Note: the PDK is modified. The flow below ran on ASAP7 with modified .lib files, in which the cells' delays, pin capacitances and power were randomly rescaled. The results are therefore not those of the original ASAP7. The other PDK files (.lef, .gds, wire RC) are unchanged.

File: src/rtl/rx_pkt_if.sv
// Byte-stream and SRAM-write handshake bundle for the receive packet writer.
// The writer is the master of the SRAM write port; the radio/controller side is the slave.
interface rx_pkt_if;
   logic [7:0]  byte_in;
   logic        byte_valid;
   logic        byte_ready;
   logic        rx_abort;
   logic        master_write;
   logic [15:0] master_data_to_sram;
   logic        master_hint;
   logic        Pkt_Start_flag;
   logic        Crc_Error_Rollback;
   logic        pkt_done;
   logic        crc_err;
   logic        len_err;
   logic        busy;

   modport master (
      input  byte_in, byte_valid, rx_abort, master_hint,
      output byte_ready, master_write, master_data_to_sram,
             Pkt_Start_flag, Crc_Error_Rollback, pkt_done, crc_err, len_err, busy
   );

   modport slave (
      output byte_in, byte_valid, rx_abort, master_hint,
      input  byte_ready, master_write, master_data_to_sram,
             Pkt_Start_flag, Crc_Error_Rollback, pkt_done, crc_err, len_err, busy
   );
endinterface

File: src/rtl/rx_pkt_writer.sv
// Receive packet writer: validates LEN, packs payload into 16-bit SRAM words,
// checks the trailing CRC-16/CCITT-FALSE and requests rollback on error or abort.
module rx_pkt_writer #(
   parameter int unsigned MAX_LEN  = 255,
   parameter logic [15:0] CRC_INIT = 16'hFFFF
) (
   input  logic     clk,
   input  logic     rst_n,
   rx_pkt_if.master bus
);

   typedef enum logic [2:0] {
      IDLE, START, PAYLOAD, CRC_HI, CRC_LO, FLUSH, CHECK, ROLLBACK
   } state_t;

   state_t      state_q, state_d;
   logic [7:0]  rem_q, rem_d;
   logic [15:0] crc_q, crc_d;
   logic [15:0] crc_rx_q, crc_rx_d;
   logic [7:0]  half_q, half_d;
   logic        half_vld_q, half_vld_d;
   logic        wr_q, wr_d;
   logic [15:0] wdata_q, wdata_d;
   logic        abort_q, abort_d;
   logic        rdy_en_q;

   logic rdy;
   logic acc;
   logic len_bad;
   logic abort_in;

   function automatic logic [15:0] crc16_upd(input logic [15:0] crc, input logic [7:0] b);
      logic [15:0] c;
      c = crc ^ {b, 8'h00};
      for (int i = 0; i < 8; i++) begin
         c = c[15] ? ((c << 1) ^ 16'h1021) : (c << 1);
      end
      return c;
   endfunction

   assign len_bad  = (bus.byte_in == 8'd0) || ({24'd0, bus.byte_in} > MAX_LEN);
   assign abort_in = bus.rx_abort && !abort_q &&
                     (state_q inside {START, PAYLOAD, CRC_HI, CRC_LO, FLUSH});

   // A second payload byte may only land once the single word buffer is free.
   always_comb begin
      rdy = 1'b0;
      case (state_q)
         IDLE:           rdy = 1'b1;
         PAYLOAD:        rdy = !half_vld_q || !wr_q;
         CRC_HI, CRC_LO: rdy = 1'b1;
         default:        rdy = 1'b0;
      endcase
      if (!rdy_en_q || abort_q || (bus.rx_abort && state_q != IDLE)) rdy = 1'b0;
   end

   assign acc = bus.byte_valid && rdy;

   always_comb begin
      state_d    = state_q;
      rem_d      = rem_q;
      crc_d      = crc_q;
      crc_rx_d   = crc_rx_q;
      half_d     = half_q;
      half_vld_d = half_vld_q;
      wr_d       = wr_q;
      wdata_d    = wdata_q;
      abort_d    = abort_q;

      if (wr_q && bus.master_hint) wr_d = 1'b0;

      if (abort_in) begin
         // The in-flight write is left to complete; FLUSH waits for it.
         abort_d    = 1'b1;
         half_vld_d = 1'b0;
         state_d    = FLUSH;
      end else begin
         case (state_q)
            IDLE: begin
               if (acc && !len_bad) begin
                  rem_d      = bus.byte_in;
                  crc_d      = CRC_INIT;
                  half_vld_d = 1'b0;
                  abort_d    = 1'b0;
                  state_d    = START;
               end
            end
            START: begin
               wr_d    = 1'b1;
               wdata_d = {8'h00, rem_q};
               state_d = PAYLOAD;
            end
            PAYLOAD: begin
               if (acc) begin
                  crc_d = crc16_upd(crc_q, bus.byte_in);
                  rem_d = rem_q - 8'd1;
                  if (half_vld_q) begin
                     wr_d       = 1'b1;
                     wdata_d    = {half_q, bus.byte_in};
                     half_vld_d = 1'b0;
                  end else begin
                     half_d     = bus.byte_in;
                     half_vld_d = 1'b1;
                  end
                  if (rem_q == 8'd1) state_d = CRC_HI;
               end
            end
            CRC_HI: begin
               if (acc) begin
                  crc_rx_d[15:8] = bus.byte_in;
                  state_d        = CRC_LO;
               end
            end
            CRC_LO: begin
               if (acc) begin
                  crc_rx_d[7:0] = bus.byte_in;
                  state_d       = FLUSH;
               end
            end
            FLUSH: begin
               if (abort_q) begin
                  if (!wr_q) state_d = ROLLBACK;
               end else if (half_vld_q) begin
                  if (!wr_q) begin
                     wr_d       = 1'b1;
                     wdata_d    = {half_q, 8'h00};
                     half_vld_d = 1'b0;
                  end
               end else if (!wr_q) begin
                  state_d = CHECK;
               end
            end
            CHECK: begin
               state_d = (crc_q == crc_rx_q) ? IDLE : ROLLBACK;
            end
            ROLLBACK: begin
               abort_d = 1'b0;
               state_d = IDLE;
            end
            default: state_d = IDLE;
         endcase
      end
   end

   always_ff @(posedge clk or negedge rst_n) begin
      if (!rst_n) begin
         state_q    <= IDLE;
         rem_q      <= 8'd0;
         crc_q      <= 16'h0000;
         crc_rx_q   <= 16'h0000;
         half_q     <= 8'd0;
         half_vld_q <= 1'b0;
         wr_q       <= 1'b0;
         wdata_q    <= 16'h0000;
         abort_q    <= 1'b0;
         rdy_en_q   <= 1'b0;
      end else begin
         state_q    <= state_d;
         rem_q      <= rem_d;
         crc_q      <= crc_d;
         crc_rx_q   <= crc_rx_d;
         half_q     <= half_d;
         half_vld_q <= half_vld_d;
         wr_q       <= wr_d;
         wdata_q    <= wdata_d;
         abort_q    <= abort_d;
         rdy_en_q   <= 1'b1;
      end
   end

   assign bus.byte_ready          = rdy;
   assign bus.master_write        = wr_q;
   assign bus.master_data_to_sram = wdata_q;
   assign bus.Pkt_Start_flag      = (state_q == START);
   assign bus.Crc_Error_Rollback  = (state_q == ROLLBACK);
   assign bus.crc_err             = (state_q == ROLLBACK);
   assign bus.pkt_done            = (state_q == CHECK) && (crc_q == crc_rx_q);
   assign bus.len_err             = (state_q == IDLE) && acc && len_bad;
   assign bus.busy                = (state_q != IDLE);

endmodule
File: src/flat_wrapper.sv
// flat-port wrapper written by rule: the top's interface ports become plain ports
module rx_pkt_writer_flat 
#(
   parameter int unsigned MAX_LEN  = 255,
   parameter logic [15:0] CRC_INIT = 16'hFFFF
)
  (clk, rst_n, bus_byte_in, bus_byte_valid, bus_rx_abort, bus_master_hint, bus_byte_ready, bus_master_write, bus_master_data_to_sram, bus_Pkt_Start_flag, bus_Crc_Error_Rollback, bus_pkt_done, bus_crc_err, bus_len_err, bus_busy);
  rx_pkt_if bus_i ();
  input  logic clk;
  input  logic rst_n;
  input wire logic [$bits(bus_i.byte_in)-1:0] bus_byte_in;
  input wire logic [$bits(bus_i.byte_valid)-1:0] bus_byte_valid;
  input wire logic [$bits(bus_i.rx_abort)-1:0] bus_rx_abort;
  input wire logic [$bits(bus_i.master_hint)-1:0] bus_master_hint;
  output wire logic [$bits(bus_i.byte_ready)-1:0] bus_byte_ready;
  output wire logic [$bits(bus_i.master_write)-1:0] bus_master_write;
  output wire logic [$bits(bus_i.master_data_to_sram)-1:0] bus_master_data_to_sram;
  output wire logic [$bits(bus_i.Pkt_Start_flag)-1:0] bus_Pkt_Start_flag;
  output wire logic [$bits(bus_i.Crc_Error_Rollback)-1:0] bus_Crc_Error_Rollback;
  output wire logic [$bits(bus_i.pkt_done)-1:0] bus_pkt_done;
  output wire logic [$bits(bus_i.crc_err)-1:0] bus_crc_err;
  output wire logic [$bits(bus_i.len_err)-1:0] bus_len_err;
  output wire logic [$bits(bus_i.busy)-1:0] bus_busy;
  assign bus_i.byte_in = bus_byte_in;
  assign bus_i.byte_valid = bus_byte_valid;
  assign bus_i.rx_abort = bus_rx_abort;
  assign bus_i.master_hint = bus_master_hint;
  assign bus_byte_ready = bus_i.byte_ready;
  assign bus_master_write = bus_i.master_write;
  assign bus_master_data_to_sram = bus_i.master_data_to_sram;
  assign bus_Pkt_Start_flag = bus_i.Pkt_Start_flag;
  assign bus_Crc_Error_Rollback = bus_i.Crc_Error_Rollback;
  assign bus_pkt_done = bus_i.pkt_done;
  assign bus_crc_err = bus_i.crc_err;
  assign bus_len_err = bus_i.len_err;
  assign bus_busy = bus_i.busy;
  rx_pkt_writer #(.MAX_LEN(MAX_LEN), .CRC_INIT(CRC_INIT)) u_core (.clk(clk), .rst_n(rst_n), .bus(bus_i));
endmodule
File: config.mk
export PLATFORM = asap7
export DESIGN_NAME = rx_pkt_writer_flat
export DESIGN_NICKNAME = d
export VERILOG_FILES = /design/src/rtl/rx_pkt_if.sv /design/src/rtl/rx_pkt_writer.sv /design/src/flat_wrapper.sv
export SDC_FILE = /design/constraint.sdc
export NUM_CORES = 1
export LEC_CHECK = 0
export BC_NLDM_LIB_FILES = /design/modified/asap7sc7p5t_AO_RVT_FF_nldm_211120.lib /design/modified/asap7sc7p5t_INVBUF_RVT_FF_nldm_220122.lib /design/modified/asap7sc7p5t_OA_RVT_FF_nldm_211120.lib /design/modified/asap7sc7p5t_SIMPLE_RVT_FF_nldm_211120.lib /design/modified/asap7sc7p5t_SEQ_RVT_FF_nldm_220123.lib
export BUFFER_PORTS_ARGS = -buffer_cell BUFx2_ASAP7_75t_R
export CORE_MARGIN = 1
export CORE_UTILIZATION = 55
export CORNER = BC
export DETAILED_ROUTE_END_ITERATION = 8
export PLACE_DENSITY = 0.79
export SLEW_MARGIN = 20
export SYNTH_ARGS = -nofsm -noshare
export SYNTH_HDL_FRONTEND = slang
export SYNTH_SLANG_ARGS = --single-unit
File: constraint.sdc
# times in ps, capacitances in fF
create_clock -name clk -period 138 [get_ports clk]
set_input_delay 0 -clock clk [delete_from_list [all_inputs] [get_ports clk]]
set_output_delay 0 -clock clk [all_outputs]
set_load 5 [all_outputs]
File: asap7_excerpts/config.mk
# Excerpt of asap7/config.mk
# The design's config.mk overrides what is set with ?=.
export DONT_USE_CELLS          = *x1p*_ASAP7* *xp*_ASAP7*
export DONT_USE_CELLS          += SDF* ICG*
export IO_PLACER_H             ?= M4
export IO_PLACER_V             ?= M5
export MIN_ROUTING_LAYER       ?= M2
export MIN_CLK_ROUTING_LAYER   ?= M4
export MAX_ROUTING_LAYER       ?= M7
File: asap7_excerpts/tech.lef
# Excerpt of asap7/lef/asap7_tech_1x_201209.lef
LAYER M2
  TYPE ROUTING ;
  DIRECTION HORIZONTAL ;
  WIDTH 0.018 ;
  PITCH 0.045 0.036 ;
END M2
LAYER M3
  TYPE ROUTING ;
  DIRECTION VERTICAL ;
  PITCH 0.036 ;
  WIDTH 0.018 ;
END M3
LAYER M4
  TYPE ROUTING ;
  DIRECTION HORIZONTAL ;
  PITCH 0.048 ;
  WIDTH 0.024 ;
END M4
LAYER M5
  TYPE ROUTING ;
  DIRECTION VERTICAL ;
  PITCH 0.048 ;
  WIDTH 0.024 ;
END M5
LAYER M6
  TYPE ROUTING ;
  DIRECTION HORIZONTAL ;
  PITCH 0.064 ;
  WIDTH 0.032 ;
END M6
LAYER M7
  TYPE ROUTING ;
  DIRECTION VERTICAL ;
  PITCH 0.064 ;
  WIDTH 0.032 ;
  TYPE ROUTING ;
  DIRECTION VERTICAL ;
END M7
# Excerpt of asap7/lef/asap7sc7p5t_28_R_1x_220121a.lef
SITE asap7sc7p5t
  CLASS CORE ;
  SIZE 0.054 BY 0.270 ;
END asap7sc7p5t
File: asap7_excerpts/setRC.tcl
# Excerpt of asap7/setRC.tcl
# Resistance in kohm and capacitance in fF, per um of wire. Final timing uses extracted values instead.
set_layer_rc -layer M2 -resistance 4.62311E-02 -capacitance 1.84542E-01
set_layer_rc -layer M3 -resistance 3.63251E-02 -capacitance 1.53955E-01
set_layer_rc -layer M4 -resistance 2.03083E-02 -capacitance 1.89434E-01
set_layer_rc -layer M5 -resistance 1.93005E-02 -capacitance 1.71593E-01
set_layer_rc -layer M6 -resistance 1.18619E-02 -capacitance 1.76146E-01
set_layer_rc -layer M7 -resistance 1.25311E-02 -capacitance 1.47030E-01
set_wire_rc -signal -resistance 3.23151E-02 -capacitance 1.73323E-01
set_wire_rc -clock -resistance 5.13971E-02 -capacitance 1.44549E-01
File: asap7_excerpts/modified/cells.lib
/* modified .lib: these are not the original PDK's values */
/* Excerpt of the modified library that the flow read. Cells: for some kinds of gate, the type with
   the most instances after synthesis (run 1). Some cells of the worst setup path after synthesis
   (run 1) are included. Some of that path's arcs have their delay table, with only the index points
   near the path's slews and loads. Where several tables fit an arc's edges, the slowest sets its
   delay; tables that set no delay on this path are left out. The other tables are samples, cut to
   their first index points. Units and nominal conditions, the same in each file, are given once.
   Everything else is left out. */
/* /design/modified/asap7sc7p5t_AO_RVT_FF_nldm_211120.lib (modified) */
library (asap7sc7p5t_AO_RVT_FF_nldm_211120) {
  delay_model : table_lookup;
  capacitive_load_unit (1,ff);
  leakage_power_unit : "1pW";
  time_unit : "1ps";
  voltage_unit : "1V";
  nom_voltage : 0.77;
  lu_table_template (delay_template_7x7_x1) {
    variable_1 : input_net_transition;
    variable_2 : total_output_net_capacitance;
  }
  power_lut_template (power_template_7x7_x1) {
    variable_1 : input_transition_time;
    variable_2 : total_output_net_capacitance;
  }
  cell (AO211x2_ASAP7_75t_R) {
    area : 0.23328;
    pin (Y) {
      direction : output;
      function : "(A1 * A2) + (B) + (C)";
      timing () {
        related_pin : "A2";
        timing_sense : positive_unate;
        timing_type : combinational;
        cell_fall (delay_template_7x7_x1) {
          index_1 ("5, 10");
          index_2 ("1.44, 2.88");
          values ( \
            "8.93547, 10.2301", \
            "9.48282, 10.7737" \
          );
        }
      }
    }
    pin (A1) {
      direction : input;
      capacitance : 0.919117;
    }
    pin (A2) {
      direction : input;
      capacitance : 0.870949;
    }
    pin (B) {
      direction : input;
      capacitance : 0.831481;
    }
    pin (C) {
      direction : input;
      capacitance : 0.86854;
    }
  }
  cell (AO21x1_ASAP7_75t_R) {
    area : 0.08748;
    leakage_power () {
      value : 102.519;
    }
    pin (Y) {
      direction : output;
      function : "(A1 * A2) + (B)";
      internal_power () {
        related_pin : "B";
        when : "(!A1 * !A2)";
        rise_power (power_template_7x7_x1) {
          index_1 ("5, 10");
          index_2 ("0.72, 1.44, 2.88");
          values ( \
            "0.0822116, 0.0860792, 0.0894333", \
            "0.0782641, 0.0814466, 0.0849182" \
          );
        }
      }
    }
    pin (A1) {
      direction : input;
      capacitance : 0.570407;
    }
    pin (A2) {
      direction : input;
      capacitance : 0.583439;
    }
    pin (B) {
      direction : input;
      capacitance : 0.583706;
    }
  }
}
/* /design/modified/asap7sc7p5t_INVBUF_RVT_FF_nldm_220122.lib (modified) */
library (asap7sc7p5t_INVBUF_RVT_FF_nldm_211120) {
  lu_table_template (delay_template_7x7_x1) {
    variable_1 : input_net_transition;
    variable_2 : total_output_net_capacitance;
  }
  cell (BUFx6f_ASAP7_75t_R) {
    area : 0.1458;
    leakage_power () {
      value : 373.13;
    }
    pin (Y) {
      direction : output;
      function : "A";
      timing () {
        related_pin : "A";
        timing_sense : positive_unate;
        timing_type : combinational;
        cell_rise (delay_template_7x7_x1) {
          index_1 ("5, 10");
          index_2 ("5.76, 11.52, 23.04");
          values ( \
            "11.2041, 13.7597, 18.4536", \
            "12.5674, 15.1009, 19.7928" \
          );
        }
      }
    }
    pin (A) {
      direction : input;
      capacitance : 1.09319;
    }
  }
  cell (INVx1_ASAP7_75t_R) {
    area : 0.04374;
    leakage_power () {
      value : 30.3331;
    }
    pin (Y) {
      direction : output;
      function : "!A";
    }
    pin (A) {
      direction : input;
      capacitance : 0.786273;
    }
  }
  cell (INVx5_ASAP7_75t_R) {
    area : 0.10206;
    pin (Y) {
      direction : output;
      function : "!A";
      timing () {
        related_pin : "A";
        timing_sense : negative_unate;
        timing_type : combinational;
        cell_fall (delay_template_7x7_x1) {
          index_1 ("5, 10, 20");
          index_2 ("2.88, 5.76, 11.52");
          values ( \
            "3.48, 4.62732, 6.85568", \
            "4.28714, 5.74919, 8.08721", \
            "5.34378, 7.30591, 10.3227" \
          );
        }
      }
    }
    pin (A) {
      direction : input;
      capacitance : 3.71268;
    }
  }
}
/* /design/modified/asap7sc7p5t_OA_RVT_FF_nldm_211120.lib (modified) */
library (asap7sc7p5t_OA_RVT_FF_nldm_211120) {
  lu_table_template (delay_template_7x7_x1) {
    variable_1 : input_net_transition;
    variable_2 : total_output_net_capacitance;
  }
  cell (OA21x2_ASAP7_75t_R) {
    area : 0.10206;
    leakage_power () {
      value : 112.473;
    }
    pin (Y) {
      direction : output;
      function : "(A1 * B) + (A2 * B)";
      timing () {
        related_pin : "B";
        timing_sense : positive_unate;
        timing_type : combinational;
        when : "(A1 * !A2)";
        cell_rise (delay_template_7x7_x1) {
          index_1 ("5, 10");
          index_2 ("1.44, 2.88");
          values ( \
            "12.8143, 14.8295", \
            "13.5396, 15.5535" \
          );
        }
      }
    }
    pin (A1) {
      direction : input;
      capacitance : 0.686376;
    }
    pin (A2) {
      direction : input;
      capacitance : 0.719824;
    }
    pin (B) {
      direction : input;
      capacitance : 0.706316;
    }
  }
}
/* /design/modified/asap7sc7p5t_SIMPLE_RVT_FF_nldm_211120.lib (modified) */
library (asap7sc7p5t_SIMPLE_RVT_FF_nldm_250407) {
  lu_table_template (delay_template_7x7) {
    variable_1 : input_net_transition;
    variable_2 : total_output_net_capacitance;
  }
  power_lut_template (power_template_7x7) {
    variable_1 : input_transition_time;
    variable_2 : total_output_net_capacitance;
  }
  cell (AND3x1_ASAP7_75t_R) {
    area : 0.08748;
    cell_leakage_power : 47.7169;
    leakage_power () {
      value : 47.7169;
    }
    pin (Y) {
      direction : output;
      function : "(A * B * C)";
    }
    pin (A) {
      direction : input;
      capacitance : 0.594523;
    }
    pin (B) {
      direction : input;
      capacitance : 0.557327;
    }
    pin (C) {
      direction : input;
      capacitance : 0.587329;
    }
  }
  cell (AND3x4_ASAP7_75t_R) {
    area : 0.20412;
    pin (Y) {
      direction : output;
      function : "(A * B * C)";
      timing () {
        related_pin : "C";
        timing_sense : positive_unate;
        timing_type : combinational;
        cell_rise (delay_template_7x7) {
          index_1 ("5, 10");
          index_2 ("2.88, 5.76");
          values ( \
            "14.9715, 17.0978", \
            "15.5937, 17.7204" \
          );
        }
      }
    }
    pin (A) {
      direction : input;
      capacitance : 0.987587;
    }
    pin (B) {
      direction : input;
      capacitance : 0.947046;
    }
    pin (C) {
      direction : input;
      capacitance : 0.979333;
    }
  }
  cell (NAND2x1_ASAP7_75t_R) {
    area : 0.08748;
    cell_leakage_power : 104.423;
    leakage_power () {
      value : 104.423;
    }
    pin (Y) {
      direction : output;
      function : "(!A) + (!B)";
      timing () {
        related_pin : "B";
        timing_sense : negative_unate;
        timing_type : combinational;
        cell_rise (delay_template_7x7) {
          index_1 ("5, 10, 20");
          index_2 ("0.72, 1.44");
          values ( \
            "3.36399, 4.48853", \
            "4.21409, 5.35485", \
            "5.42495, 6.9336" \
          );
        }
      }
    }
    pin (A) {
      direction : input;
      capacitance : 1.10056;
    }
    pin (B) {
      direction : input;
      capacitance : 1.10216;
    }
  }
  cell (NOR2x1_ASAP7_75t_R) {
    area : 0.08748;
    cell_leakage_power : 40.8269;
    leakage_power () {
      value : 40.8269;
    }
    pin (Y) {
      direction : output;
      function : "(!A * !B)";
      timing () {
        related_pin : "A";
        timing_sense : negative_unate;
        timing_type : combinational;
        cell_rise (delay_template_7x7) {
          index_1 ("5, 10");
          index_2 ("0.72, 1.44, 2.88");
          values ( \
            "6.38392, 8.16131, 11.6376", \
            "7.53061, 9.36473, 12.8585" \
          );
        }
      }
    }
    pin (A) {
      direction : input;
      capacitance : 1.04586;
    }
    pin (B) {
      direction : input;
      capacitance : 1.06002;
    }
  }
  cell (OR3x1_ASAP7_75t_R) {
    area : 0.08748;
    cell_leakage_power : 104.842;
    leakage_power () {
      value : 104.842;
    }
    pin (Y) {
      direction : output;
      function : "(A) + (B) + (C)";
      timing () {
        related_pin : "C";
        timing_sense : positive_unate;
        timing_type : combinational;
        cell_fall (delay_template_7x7) {
          index_1 ("5, 10");
          index_2 ("0.72, 1.44");
          values ( \
            "13.6262, 15.3975", \
            "14.2364, 16.007" \
          );
        }
      }
    }
    pin (A) {
      direction : input;
      capacitance : 0.62101;
    }
    pin (B) {
      direction : input;
      capacitance : 0.582528;
    }
    pin (C) {
      direction : input;
      capacitance : 0.613955;
    }
  }
  cell (TIEHIx1_ASAP7_75t_R) {
    area : 0.04374;
    cell_leakage_power : 1.06376;
    leakage_power () {
      value : 1.06376;
    }
    pin (H) {
      direction : output;
      function : "1";
    }
  }
  cell (XNOR2x2_ASAP7_75t_R) {
    area : 0.16038;
    cell_leakage_power : 137.385;
    leakage_power () {
      value : 137.385;
    }
    pin (Y) {
      direction : output;
      function : "(A * B) + (!A * !B)";
      timing () {
        related_pin : "A";
        timing_sense : non_unate;
        timing_type : combinational;
        cell_rise (delay_template_7x7) {
          index_1 ("5, 10");
          index_2 ("1.44, 2.88");
          values ( \
            "17.8324, 19.7823", \
            "18.826, 20.7806" \
          );
        }
      }
      internal_power () {
        related_pin : "B";
        rise_power (power_template_7x7) {
          index_1 ("5, 10");
          index_2 ("1.44, 2.88");
          values ( \
            "1.49907, 1.52273", \
            "1.48475, 1.507" \
          );
        }
      }
    }
    pin (A) {
      direction : input;
      capacitance : 0.81168;
    }
    pin (B) {
      direction : input;
      capacitance : 0.760755;
    }
  }
}
/* /design/modified/asap7sc7p5t_SEQ_RVT_FF_nldm_220123.lib (modified) */
library (asap7sc7p5t_SEQ_RVT_FF_nldm_220123) {
  lu_table_template (delay_template_7x7) {
    variable_1 : input_net_transition;
    variable_2 : total_output_net_capacitance;
  }
  power_lut_template (passive_power_template_7x1) {
    variable_1 : input_transition_time;
  }
  cell (DFFASRHQNx1_ASAP7_75t_R) {
    area : 0.37908;
    leakage_power () {
      value : 284.1;
    }
    pin (QN) {
      direction : output;
      function : "IQN";
      timing () {
        related_pin : "CLK";
        timing_sense : non_unate;
        timing_type : rising_edge;
        cell_rise (delay_template_7x7) {
          index_1 ("5, 10");
          index_2 ("0.72, 1.44");
          values ( \
            "19.5803, 21.4522", \
            "20.3833, 22.2605" \
          );
        }
      }
    }
    pin (CLK) {
      direction : input;
      capacitance : 0.543404;
      internal_power () {
        when : "(!D * !RESETN * !SETN * !QN)";
        rise_power (passive_power_template_7x1) {
          index_1 ("5, 10");
          values ( \
            "0.37464, 0.369219" \
          );
        }
      }
    }
    pin (D) {
      direction : input;
      capacitance : 0.673303;
    }
    pin (RESETN) {
      direction : input;
      capacitance : 0.867142;
    }
    pin (SETN) {
      direction : input;
      capacitance : 1.25762;
    }
    ff (IQN,IQNN) {
      clear : "!SETN";
      clocked_on : "CLK";
      next_state : "!D";
      preset : "!RESETN";
    }
  }
}
(results with the modified .lib)
The excerpt's cells in the synthesized netlist (run 1)

Instances and area:

| cell type                     | number | area of all instances (µm²) |
|---|---|---|
| DFFASRHQNx1                   | 71     | 26.915 |
| AO21x1                        | 39     | 3.412 |
| XNOR2x2                       | 35     | 5.613 |
| INVx1                         | 34     | 1.487 |
| OA21x2                        | 25     | 2.552 |
| NOR2x1                        | 22     | 1.925 |
| AND3x1                        | 16     | 1.400 |
| NAND2x1                       | 16     | 1.400 |
| OR3x1                         | 16     | 1.400 |
| BUFx6f                        | 8      | 1.166 |
| AO211x2                       | 1      | 0.233 |
| AND3x4                        | 1      | 0.204 |
| INVx5                         | 1      | 0.102 |
| TIEHIx1                       | 1      | 0.044 |
| types not in the excerpt (26) | 118    | 14.580 |
| total                         | 404    | 62.432 |

Slew, load and delay along the worst setup path after synthesis (run 1)

OpenSTA, ideal clock, no wires.

Path type: reg2reg
Launch clock arrival: 0.0 ps

Arc by arc:

| cell type   | arc       | edges        | input slew (ps) | fanout | load capacitance (fF) | cell delay (ps) |
|---|---|---|---|---|---|---|
| DFFASRHQNx1 | CLK -> QN | rise -> rise | 0.0             | 1      | 1.09                  | 19.7 |
| BUFx6f      | A -> Y    | rise -> rise | 8.5             | 8      | 5.96                  | 12.2 |
| AND3x4      | C -> Y    | rise -> rise | 8.1             | 3      | 4.76                  | 16.7 |
| INVx5       | A -> Y    | rise -> fall | 9.6             | 6      | 9.02                  | 7.0 |
| AO211x2     | A2 -> Y   | fall -> fall | 9.3             | 2      | 1.08                  | 9.1 |
| OR4x1       | B -> Y    | fall -> fall | 3.6             | 2      | 1.16                  | 17.4 |
| OR3x1       | C -> Y    | fall -> fall | 8.4             | 1      | 1.09                  | 15.0 |
| BUFx6f      | A -> Y    | fall -> fall | 7.2             | 7      | 8.74                  | 13.4 |
| BUFx12f     | A -> Y    | fall -> fall | 9.4             | 10     | 7.96                  | 12.5 |
| NAND2x1     | B -> Y    | fall -> rise | 6.6             | 1      | 0.71                  | 3.6 |
| OA21x2      | B -> Y    | rise -> rise | 5.7             | 1      | 0.67                  | 11.8 |

Arrival: 138.5 ps
Data required time: 130.3 ps
Slack: -8.2 ps

(results with the modified .lib)
==> results of run 1 <==
==> cell families after synthesis <==
kind of cell / Yosys count / share of synthesized area [%]
AO/OA/AOI/OAI: 127 / 23.1
XOR/XNOR: 40 / 10.3
buffers and inverters: 64 / 8.10
flip-flops: 71 / 43.1
other: 1 / 0.0701
AND/OR/NAND/NOR: 101 / 15.3
==> stage by stage <==
step	instances	setup WS [ps]	TNS (ps)	total power, uW	utilization [%]
2_1_floorplan	475	-5.82	-97.5	789	-
3_3_place_gp	607	-1.82	-6.43	832	64.5
3_5_place_dp	607	-4.65	-41.8	832	64.5
4_1_cts	677	-15.7	-428	1500	73.2
5_1_grt	688	-23.5	-1205	1540	74.8
6_report	688	-19.1	-1014	1510	74.8
==> layout by cell type (no fill, tap or decap), types with 7 or more instances in the layout <==
cell / n
AND2x2: 7
AND3x1: 12
AO21x1: 38
AO221x1: 8
AOI22x1: 18
BUFx2: 68
BUFx3: 56
BUFx6f: 29
DFFASRHQNx1: 71
INVx1: 32
NAND2x1: 16
NOR2x2: 17
OA21x2: 25
OAI21x1: 12
OR3x1: 14
TIEHIx1: 72
XNOR2x2: 35
==> cell type report <==
class | instances | area (sq um) | area share [%]
clock buffer | 14 | 1.97 | 2.36
clock inverter | 2 | 0.175 | 0.210
inverter | 35 | 1.62 | 1.94
multi-input combinational | 269 | 32.8 | 39.4
sequential | 71 | 26.9 | 32.3
tap | 78 | 2.27 | 2.73
tie | 72 | 3.15 | 3.78
timing repair buffer | 147 | 14.4 | 17.3
==> worst paths after layout <==
| check | startpoint | endpoint | slack (ps) | cells past startpoint |
|---|---|---|---|---|
| hold / removal | bus_byte_in[7] | u_core.half_q[7] | 4 | 5 |
| setup / recovery | u_core.state_q[0] | u_core.half_q[2] | -19 | 9 |
| hold reg to reg | u_core.crc_q[12] | u_core.crc_q[12] | 22 | 1 |
| min in group asynchronous | rst_n | u_core.crc_rx_q[4] | 7 | 5 |
| max in group asynchronous | rst_n | u_core.state_q[1] | 104 | 5 |
| setup reg to reg | u_core.state_q[0] | u_core.half_q[2] | -19 | 9 |
==> state kept, by name, indices dropped and copies added (netlist names) <==
| name | count |
|---|---|
| u_core.half_q | 8 |
| u_core.crc_q | 16 |
| u_core.abort_q | 1 |
| u_core.crc_rx_q | 16 |
| u_core.state_q | 3 |
| u_core.rdy_en_q | 1 |
| u_core.bus.master_write | 1 |
| u_core.rem_q | 8 |
| u_core.bus.master_data_to_sram | 16 |
| u_core.half_vld_q | 1 |
==> routing by layer <==
layer  GRT usage, %  vias up
M2             24.5     2735
M6                0        0
M3             23.3      422
M1                -     1745
M5             3.09        0
M4             3.24       47
M7                0        -
==> critical path, stage by stage, from the launching register on <==
cell         delay, ps
DFFASRHQNx1         31
AND3x4              19
INVx5                5
AOI211x1             8
BUFx3               15
AND4x2              24
AND3x4              17
BUFx12f             13
NOR2x2               6
AO21x1               8
==> power groups by stage <==
| stage | registers, uW | clock network (uW) | logic [uW] |
|---|---|---|---|
| after floorplan | 698 | 0 | 90.2 |
| after global placement | 699 | 0 | 133 |
| after detailed placement | 699 | 0 | 134 |
| after CTS | 676 | 668 | 157 |
| after global routing | 676 | 694 | 170 |
| final | 676 | 668 | 163 |
==> timing repair <==
action,4_1_cts,5_1_grt
endpoints found under the hold margin,63,1
cloned,2,0
endpoints found under the setup margin,59,74
hold buffers,28,1
pin swaps,35,31
resized for setup,53,21
setup buffers,24,10
==> summary.md, run 1 <==
| Metric | Value |
|---|---|
| Status | complete, but fails checks |
| Failing checks | negative setup slack |
| Req. time, crit path | about 170 ps |
| Relative slew slack | 81.5% |
| Max-Cap Viols | 0 |
| DRC violations left | 0 |
| Top-count cell post-synth | DFFASRHQNx1 |
| Dpl hpwl | 944 um |
| Nets@finish | 618 |
| Clock power frac | 44.3% |
| Tightest Pin Transition | ~59 ps |
| Routability cong. | 0.565 |
| Final setup vio count | 72 |
| Worst-path fanout max | 8 |
| CP endpoint kind | flop |
| GRT Total Usage | 11.1% |
| CP Launch Type | flop |
| Commonest cells in the netlist | DFFASRHQNx1 (71), AO21x1 (39), XNOR2x2 (35) |
| Final Cell Area | 83.3 sq um |
| Top-area cell type share of the netlist area | 43.1% |
| WL M2 | 473 um |
| Critical Path AT | 194 ps |
| WL final | 1480 um |
| Iteration-0 DRC Markers | 117 |
| DR vias/cell | 7.19 |
| Pleak | 0.0737 uW |
| Vias in the first global route | roughly 4500 |
| Setup ws final | -19.1 ps |
| Max Used Layer | M5 |
| RSZ-0062 raised after global routing | yes |
| Async S/R FF share, synth | 100% |
| Pin count of the biggest net entering global routing | 32 |
| Routed wl M4 | 199 um |
| Vias | 4949 |
| Max clock buf depth | 2 |
| Synthesized flop and latch total | 71 |
| Combinational power share | 10.8% |
| Synthesized instance count | ~400 |
| Part of the cycle the worst path needs | 114% |
| Max VDD drop | ~13 mV |
| Core box area | 111 sq um |
| Antenna Nets Post-Route | 0 |
| Int Pwr | 1110 uW |
| Final Hold Fails | 0 |
| H-tree Lvls | 3 |
| FILL cells | 470 |
| Sw Pwr | 394 uW |
| Chip height | 12.7 um |
| Synth unique cells | 40 |
| CTS tree | built |
| Die Wd | approximately 13 um |
| Max frequency | 6370 MHz |
| Synth Flop Type | DFFASRHQNx1 |
| I/O Buffers | 36 |
| Worst hold path class | in -> reg |
| Flop pwr share | 44.9% |
| Max Slew Vio Count | 0 |
| Pwr dens | 18100 nW/um^2 |
| Reg clk slew, reported paths | 27 ps |
| Synth area leaders | DFFASRHQNx1 (43%), XNOR2x2 (9.0%), AO21x1 (5.5%) |
| Layout cell share with drive strength beyond 1 | 46.6% |
| First drt pass iteration count | 4 |
| Mean Syn Cell Area | 0.155 sq um |
| Sw Share | a little over a quarter |
| Synth Cell Area | 62.4 sq um |
| Total CTS buffers | 9 |
| Clk sinks | roughly 70 |
| Hold_ws | approximately 4.4 ps |
| Final Skew | roughly 4.3 ps |
| Area post-placement | 71.8 sq um |
| Die Area | 160 sq um |
| Register area share after synthesis | between 40% and 50% |
| Cell taking the most area after synthesis | DFFASRHQNx1 |
| Min Tclk post-route | 157 ps |
| M3 wire length | 766 um |
| Grt total ovfl | 0 |
| Top Ports | 37 |
| Core Rows | 39 |
| Diode count | 0 |
| Worst Setup Path Type | reg -> reg |
| First-pass GRT wire length | 2290 um |
| Worst skew pair latency | 40 ps |
| Synth warnings | 1 |
| Root Buffer | BUFx2 |
| Initial cell density of the core | 56.0% |
| Area Overhead vs Synth | 33.5% |
| Avg WL per Cell | 2.15 um |
Note: power is estimated with default switching activity, not from simulation.
==> run 2, diff against run 1 <==
--- a/config.mk
+++ b/config.mk
@@ -12,7 +12,8 @@
 export CORNER = BC
 export DETAILED_ROUTE_END_ITERATION = 8
 export PLACE_DENSITY = 0.79
-export SLEW_MARGIN = 20
+export SKIP_CTS_REPAIR_TIMING = 1
+export SLEW_MARGIN = 30
 export SYNTH_ARGS = -nofsm -noshare
 export SYNTH_HDL_FRONTEND = slang
 export SYNTH_SLANG_ARGS = --single-unit
(results with the modified .lib)
==> run 2 against run 1 <==
Effect of this change:
- the flow still finishes with violations (negative setup slack)
- design area is 3.0% lower
- flip-flop and latch count stayed put
- critical path depth is 1 higher
- setup slack worse by 7.7 ps
- die area stayed put
- first-iteration DRC count is 82% higher
- register-to-register slack worse by 8 ps
- fmax is 4.6% lower
- sequential power hardly changed
- hold slack worse by 0.055 ps
- global-route usage is 1.5 points lower
- critical path type unchanged
- critical endpoint is now u_core.half_q[3]
- largest power group unchanged
==> summary.md, run 2 (synthesis gave the netlist of run 1 again) <==
| Metric | Value |
|---|---|
| First drt pass iteration count | 4 |
| Dpl hpwl | 944 um |
| CTS tree | built |
| First-pass GRT wire length | 2010 um |
| Relative slew slack | between 80% and 90% |
| Req. time, crit path | 175 ps |
| Chip height | 12.7 um |
| Antenna Nets Post-Route | 0 |
| Grt total ovfl | 0 |
| Min Tclk post-route | around 160 ps |
| Critical path depth | 10 |
| Bufs and invs on worst path | 4 |
| H-tree Lvls | 3 |
| Layout cell share with drive strength beyond 1 | 43.2% |
| Worst hold path class | in -> reg |
| Initial cell density of the core | 56.0% |
| Crit-path leading delay family | simple AND/OR/NAND/NOR gates |
| DR vias/cell | 7.13 |
| Core Rows | 39 |
| Pwr dens | ~19000 nW/um^2 |
| Pre-CTS setup slack | -4.65 ps |
| Avg WL per Cell | between 2 and 2.5 um |
| Tightest Pin Transition | 59.4 ps |
| R2R cell count | 10 |
| Vias in the first global route | about 4000 |
| I/O Buffers | 36 |
| Final setup vio count | 71 |
| Total CTS buffers | 9 |
| Die Wd | 12.7 um |
| Setup ws final | -26.8 ps |
| Nets@finish | 617 |
| Pin count of the biggest net entering global routing | 32 |
| Status | complete, but fails checks |
| Final Skew | 3.86 ps |
| Commonest non-fill, non-tap cell in the layout | TIEHIx1 |
| Worst-path fanout max | 8 |
| Max clock buf depth | 2 |
| WL final | roughly 1400 um |
| Vias | 4898 |
| Root Buffer | BUFx2 |
| Core box area | between 100 and 150 sq um |
| CP endpoint kind | flop |
| Worst Hold Depth | 4 |
| Final Hold Fails | 0 |
| GRT Total Usage | 9.58% |
| Reg clk slew, reported paths | between 20 and 30 ps |
| Iteration-0 DRC Markers | 213 |
| Routability cong. | 0.565 |
| Area Overhead vs Synth | 29.5% |
| Slowest Stage Delay on Critical Path | 32 ps |
| DRC violations left | 0 |
| Diode count | 0 |
| Worst-path cell chain | AND3x4 > INVx5 > AOI211x1 > BUFx3 > BUFx3 > AND4x2 > AND3x4 > BUFx12f > NOR2x1 > AO21x1 |
| Part of the cycle the worst path needs | 119% |
| Worst Setup Path Type | reg -> reg |
| Failing checks | negative setup slack |
| Max-Cap Viols | 0 |
| Most frequent cells in the layout | TIEHIx1 (72), DFFASRHQNx1 (71), BUFx2 (68) |
| CP Launch Type | flop |
| Max frequency | about 6100 MHz |
| Die Area | between 150 and 200 sq um |
| Pleak | about 0.069 uW |
| Top Ports | 37 |
| RSZ-0062 raised after global routing | yes |
| Worst skew pair latency | 40 ps |
| Hold_ws | 4.31 ps |
| Slowest CP cell | DFFASRHQNx1 |
| Max Slew Vio Count | 0 |
| Clk sinks | 71 |
| Critical Path AT | between 200 and 250 ps |
| Max VDD drop | 12.8 mV |
[run 2: cell count changes in the layout (fill, tap and decap cells not counted), sizes merged]
cell,before,now
BUF,161,160
[run 2: where the power goes]
part           leakage (uW)  internal, uW  switching [uW]
Sequential           0.0129           672            4.16
Combinational        0.0540          77.8            80.4
Clock               0.00255           361             305
[run 2: layout make-up]
cell class	count	area [sq um]
fill	511	30.6
clock buffer	14	1.97
inverter	35	1.62
multi-input combinational	269	31.4
sequential	71	26.9
tap	78	2.27
timing repair buffer	146	13.4
tie	72	3.15
clock inverter	2	0.175
[run 2: worst paths after layout]
check                                   from            endpoint  slack [ps]
hold / removal                bus_byte_valid    u_core.crc_q[15]           4
hold reg to reg             u_core.crc_q[12]    u_core.crc_q[12]          22
setup / recovery           u_core.state_q[0]    u_core.half_q[3]         -27
max in group asynchronous              rst_n   u_core.state_q[1]         104
min in group asynchronous              rst_n  u_core.crc_rx_q[4]           6
setup reg to reg           u_core.state_q[0]    u_core.half_q[3]         -27
[run 2: metal layers]
layer  track usage [%]  vias up  wire [um]
M1                   -     1744          -
M2                22.3     2684        461
M3                19.9      419        742
M4                2.18       51        190
M5                2.43        0         35
M6                   0        0          0
M7                   0        -          0
[run 2: worst reg2reg max path, stage by stage, from the launching register on]
cell         delay, ps
DFFASRHQNx1         32
AND3x4              21
INVx5                5
AOI211x1            11
BUFx3               14
BUFx3               10
AND4x2              23
AND3x4              17
BUFx12f             12
NOR2x1               8
AO21x1               9
[run 2: metrics by stage]
step	cells	cell area [sq um]	total power, uW	setup TNS, ps	utilization (%)
3_3_place_gp	607	71.8	832	-6.43	64.5
6_report	687	80.8	1500	-1365	72.5
2_1_floorplan	475	65.9	789	-97.5	-
4_1_cts	623	74.0	1480	-260	66.4
5_1_grt	687	80.8	1530	-1445	72.5
3_5_place_dp	607	71.8	832	-41.8	64.5
==> run 3, diff against run 2 <==
--- a/config.mk
+++ b/config.mk
@@ -13,7 +13,7 @@
 export DETAILED_ROUTE_END_ITERATION = 8
 export PLACE_DENSITY = 0.79
 export SKIP_CTS_REPAIR_TIMING = 1
-export SLEW_MARGIN = 30
+export SLEW_MARGIN = 20
 export SYNTH_ARGS = -nofsm -noshare
 export SYNTH_HDL_FRONTEND = slang
 export SYNTH_SLANG_ARGS = --single-unit
==> constraint.sdc (replaced) <==
# times in ps, capacitances in fF
create_clock -name clk -period 138 [get_ports clk]
set_input_delay 0 -clock clk [delete_from_list [all_inputs] [get_ports clk]]
set_output_delay 0 -clock clk [all_outputs]
set_load 0.5 [all_outputs]
(results with the modified .lib)
==> run 3 against run 2 <==
Effect of this change:
- the flow still finishes with violations (negative setup slack)
- count of clock-buffer cells in the layout shrank 2
- flip-flop and latch count is the same
- design area grew 0.97%
- total power shrank 1.5%
- critical path depth shrank 3
- final cell count grew 0.15%
- utilization grew 0.71 points
- via count grew 0.53%
- critical path type is now reg -> out
- largest cell class unchanged
- highest routed layer unchanged
==> summary.md, run 3 (synthesis gave the netlist of run 1 again) <==
| Metric | Value |
|---|---|
| Status | complete, but fails checks |
| Failing checks | negative setup slack |
| Final Hold Fails | 0 |
| WL final | 1480 um |
| Vias | ~4900 |
| Iteration-0 DRC Markers | roughly 150 |
| Part of the cycle the worst path needs | 116% |
| Min Tclk post-route | 160 ps |
| I/O Buffers | 36 |
| First-pass GRT wire length | 2030 um |
| Max-Cap Viols | 0 |
| CTS tree | built |
| H-tree Lvls | 3 |
| Total Neg Setup Slack | -644 ps |
| Dpl hpwl | 953 um |
| First drt pass iteration count | 4 |
| Relative slew slack | 80.4% |
| Core box area | approximately 110 sq um |
| FILL cells | about 470 |
| Area Overhead vs Synth | 30.8% |
| Worst Setup Path Type | reg -> out |
| Worst hold path class | in -> async |
| Setup ws final | -22.2 ps |
| Multi-input logic area | about 32 sq um |
| Hold_ws | approximately 2.6 ps |
| CP Launch Type | flop |
| R2R cell count | 8 |
| Avg WL per Cell | 2.16 um |
| Pleak | 0.0704 uW |
| R2R Path End | u_core.bus.master_data_to_sram[15] |
| Tightest Pin Transition | around 63 ps |
| R2r setup slk | -15 ps |
| GRT Total Usage | ~9.7% |
| Final Skew | 5.76 ps |
| Diode count | 0 |
| Clk sinks | 71 |
| Pwr dens | 18100 nW/um^2 |
| Routability cong. | ~0.56 |
| DR vias/cell | 7.16 |
| Vias in the first global route | between 4000 and 5000 |
| Max Slew Vio Count | 0 |
| Total CTS buffers | 9 |
| Die Wd | between 10 and 15 um |
| Req. time, crit path | between 100 and 150 ps |
| Chip height | 12.7 um |
| Initial cell density of the core | between 50 and 60% |
| Max VDD drop | 9.11 mV |
| FF-to-FF Start | u_core.state_q[1] |
| RSZ-0062 raised after global routing | yes |
| Final Core Density | 73.2% |
| Antenna Nets Post-Route | 0 |
| Reg clk slew, reported paths | 26 ps |
| Worst skew pair latency | between 40 and 50 ps |
| Pin count of the biggest net entering global routing | 34 |
| Root Buffer | BUFx2 |
| Max clock buf depth | 2 |
| Final setup vio count | 72 |
| Die Area | 160 sq um |
| Max frequency | 6240 MHz |
| FF/Latch Area | 26.9 sq um |
| Commonest non-fill, non-tap cell in the layout | TIEHIx1 |
| Core Rows | 39 |
| Nets@finish | slightly above 600 |
| CP endpoint kind | output pin |
| Total Power | between 1000 and 1500 uW |
| DRC violations left | 0 |
| Grt total ovfl | 0 |
| Top Ports | 37 |
| Layout cell share with drive strength beyond 1 | ~45% |
| Critical Path AT | between 150 and 200 ps |
| Most frequent cells in the layout | TIEHIx1 (72), BUFx2 (71), DFFASRHQNx1 (71) |
| Worst-path fanout max | 7 |
## run 3: changes by cell type in the layout (fill, tap and decap cells not counted), sizes merged
| cell | change |
|---|---|
| BUF | -1 |
| INV | +2 |
## run 3: report_power, final
part           internal (uW)  switching (uW)  total, uW
clock network            313             327        641
registers                672            4.58        677
logic                   77.5            82.6        160
## run 3: critical path, cell delays in order, from the launching register on
cell and delay (ps):
DFFASRHQNx1 34, AND3x4 19, INVx5 4, AOI211x1 11, AND5x2 21, BUFx6f 11, AND2x4 9, BUFx6f 8
## run 3: worst max path at each step
stage | startpoint | endpoint | slack, ps
after floorplan | u_core.state_q[1] | u_core.crc_rx_q[5] | -4
after global placement | u_core.state_q[1] | u_core.half_q[6] | 2
after detailed placement | u_core.state_q[1] | u_core.half_q[6] | -1
after CTS | u_core.state_q[1] | bus_len_err | -29
after global routing | u_core.state_q[1] | bus_len_err | -30
final | u_core.state_q[1] | bus_len_err | -22
## run 3: metal layers
layer	vias to the layer above	global-route usage [%]	wire length [um]
M3	441	19.7	792
M5	0	2.48	45
M2	2683	23.4	459
M6	0	0	0
M7	-	0	0
M4	54	1.79	187
M1	1746	-	-
## run 3: layout make-up
| class | instances | area share, % |
|---|---|---|
| clock inverter | 4 | 0.464 |
| sequential | 71 | 33.0 |
| timing repair buffer | 147 | 16.8 |
| clock buffer | 12 | 1.98 |
| multi-input combinational | 269 | 39.2 |
| tap | 78 | 2.79 |
| tie | 72 | 3.86 |
| inverter | 35 | 1.96 |
## run 3: metrics by stage
| stage | worst slack [ps] | instance area (sq um) | instances |
|---|---|---|---|
| final | -22.2 | 81.6 | 688 |
| after global routing | -29.8 | 81.6 | 688 |
| after CTS | -29.5 | 73.6 | 620 |
| after detailed placement | -1.25 | 71.6 | 604 |
| after global placement | 2.03 | 71.6 | 604 |
| after floorplan | -3.51 | 65.8 | 475 |
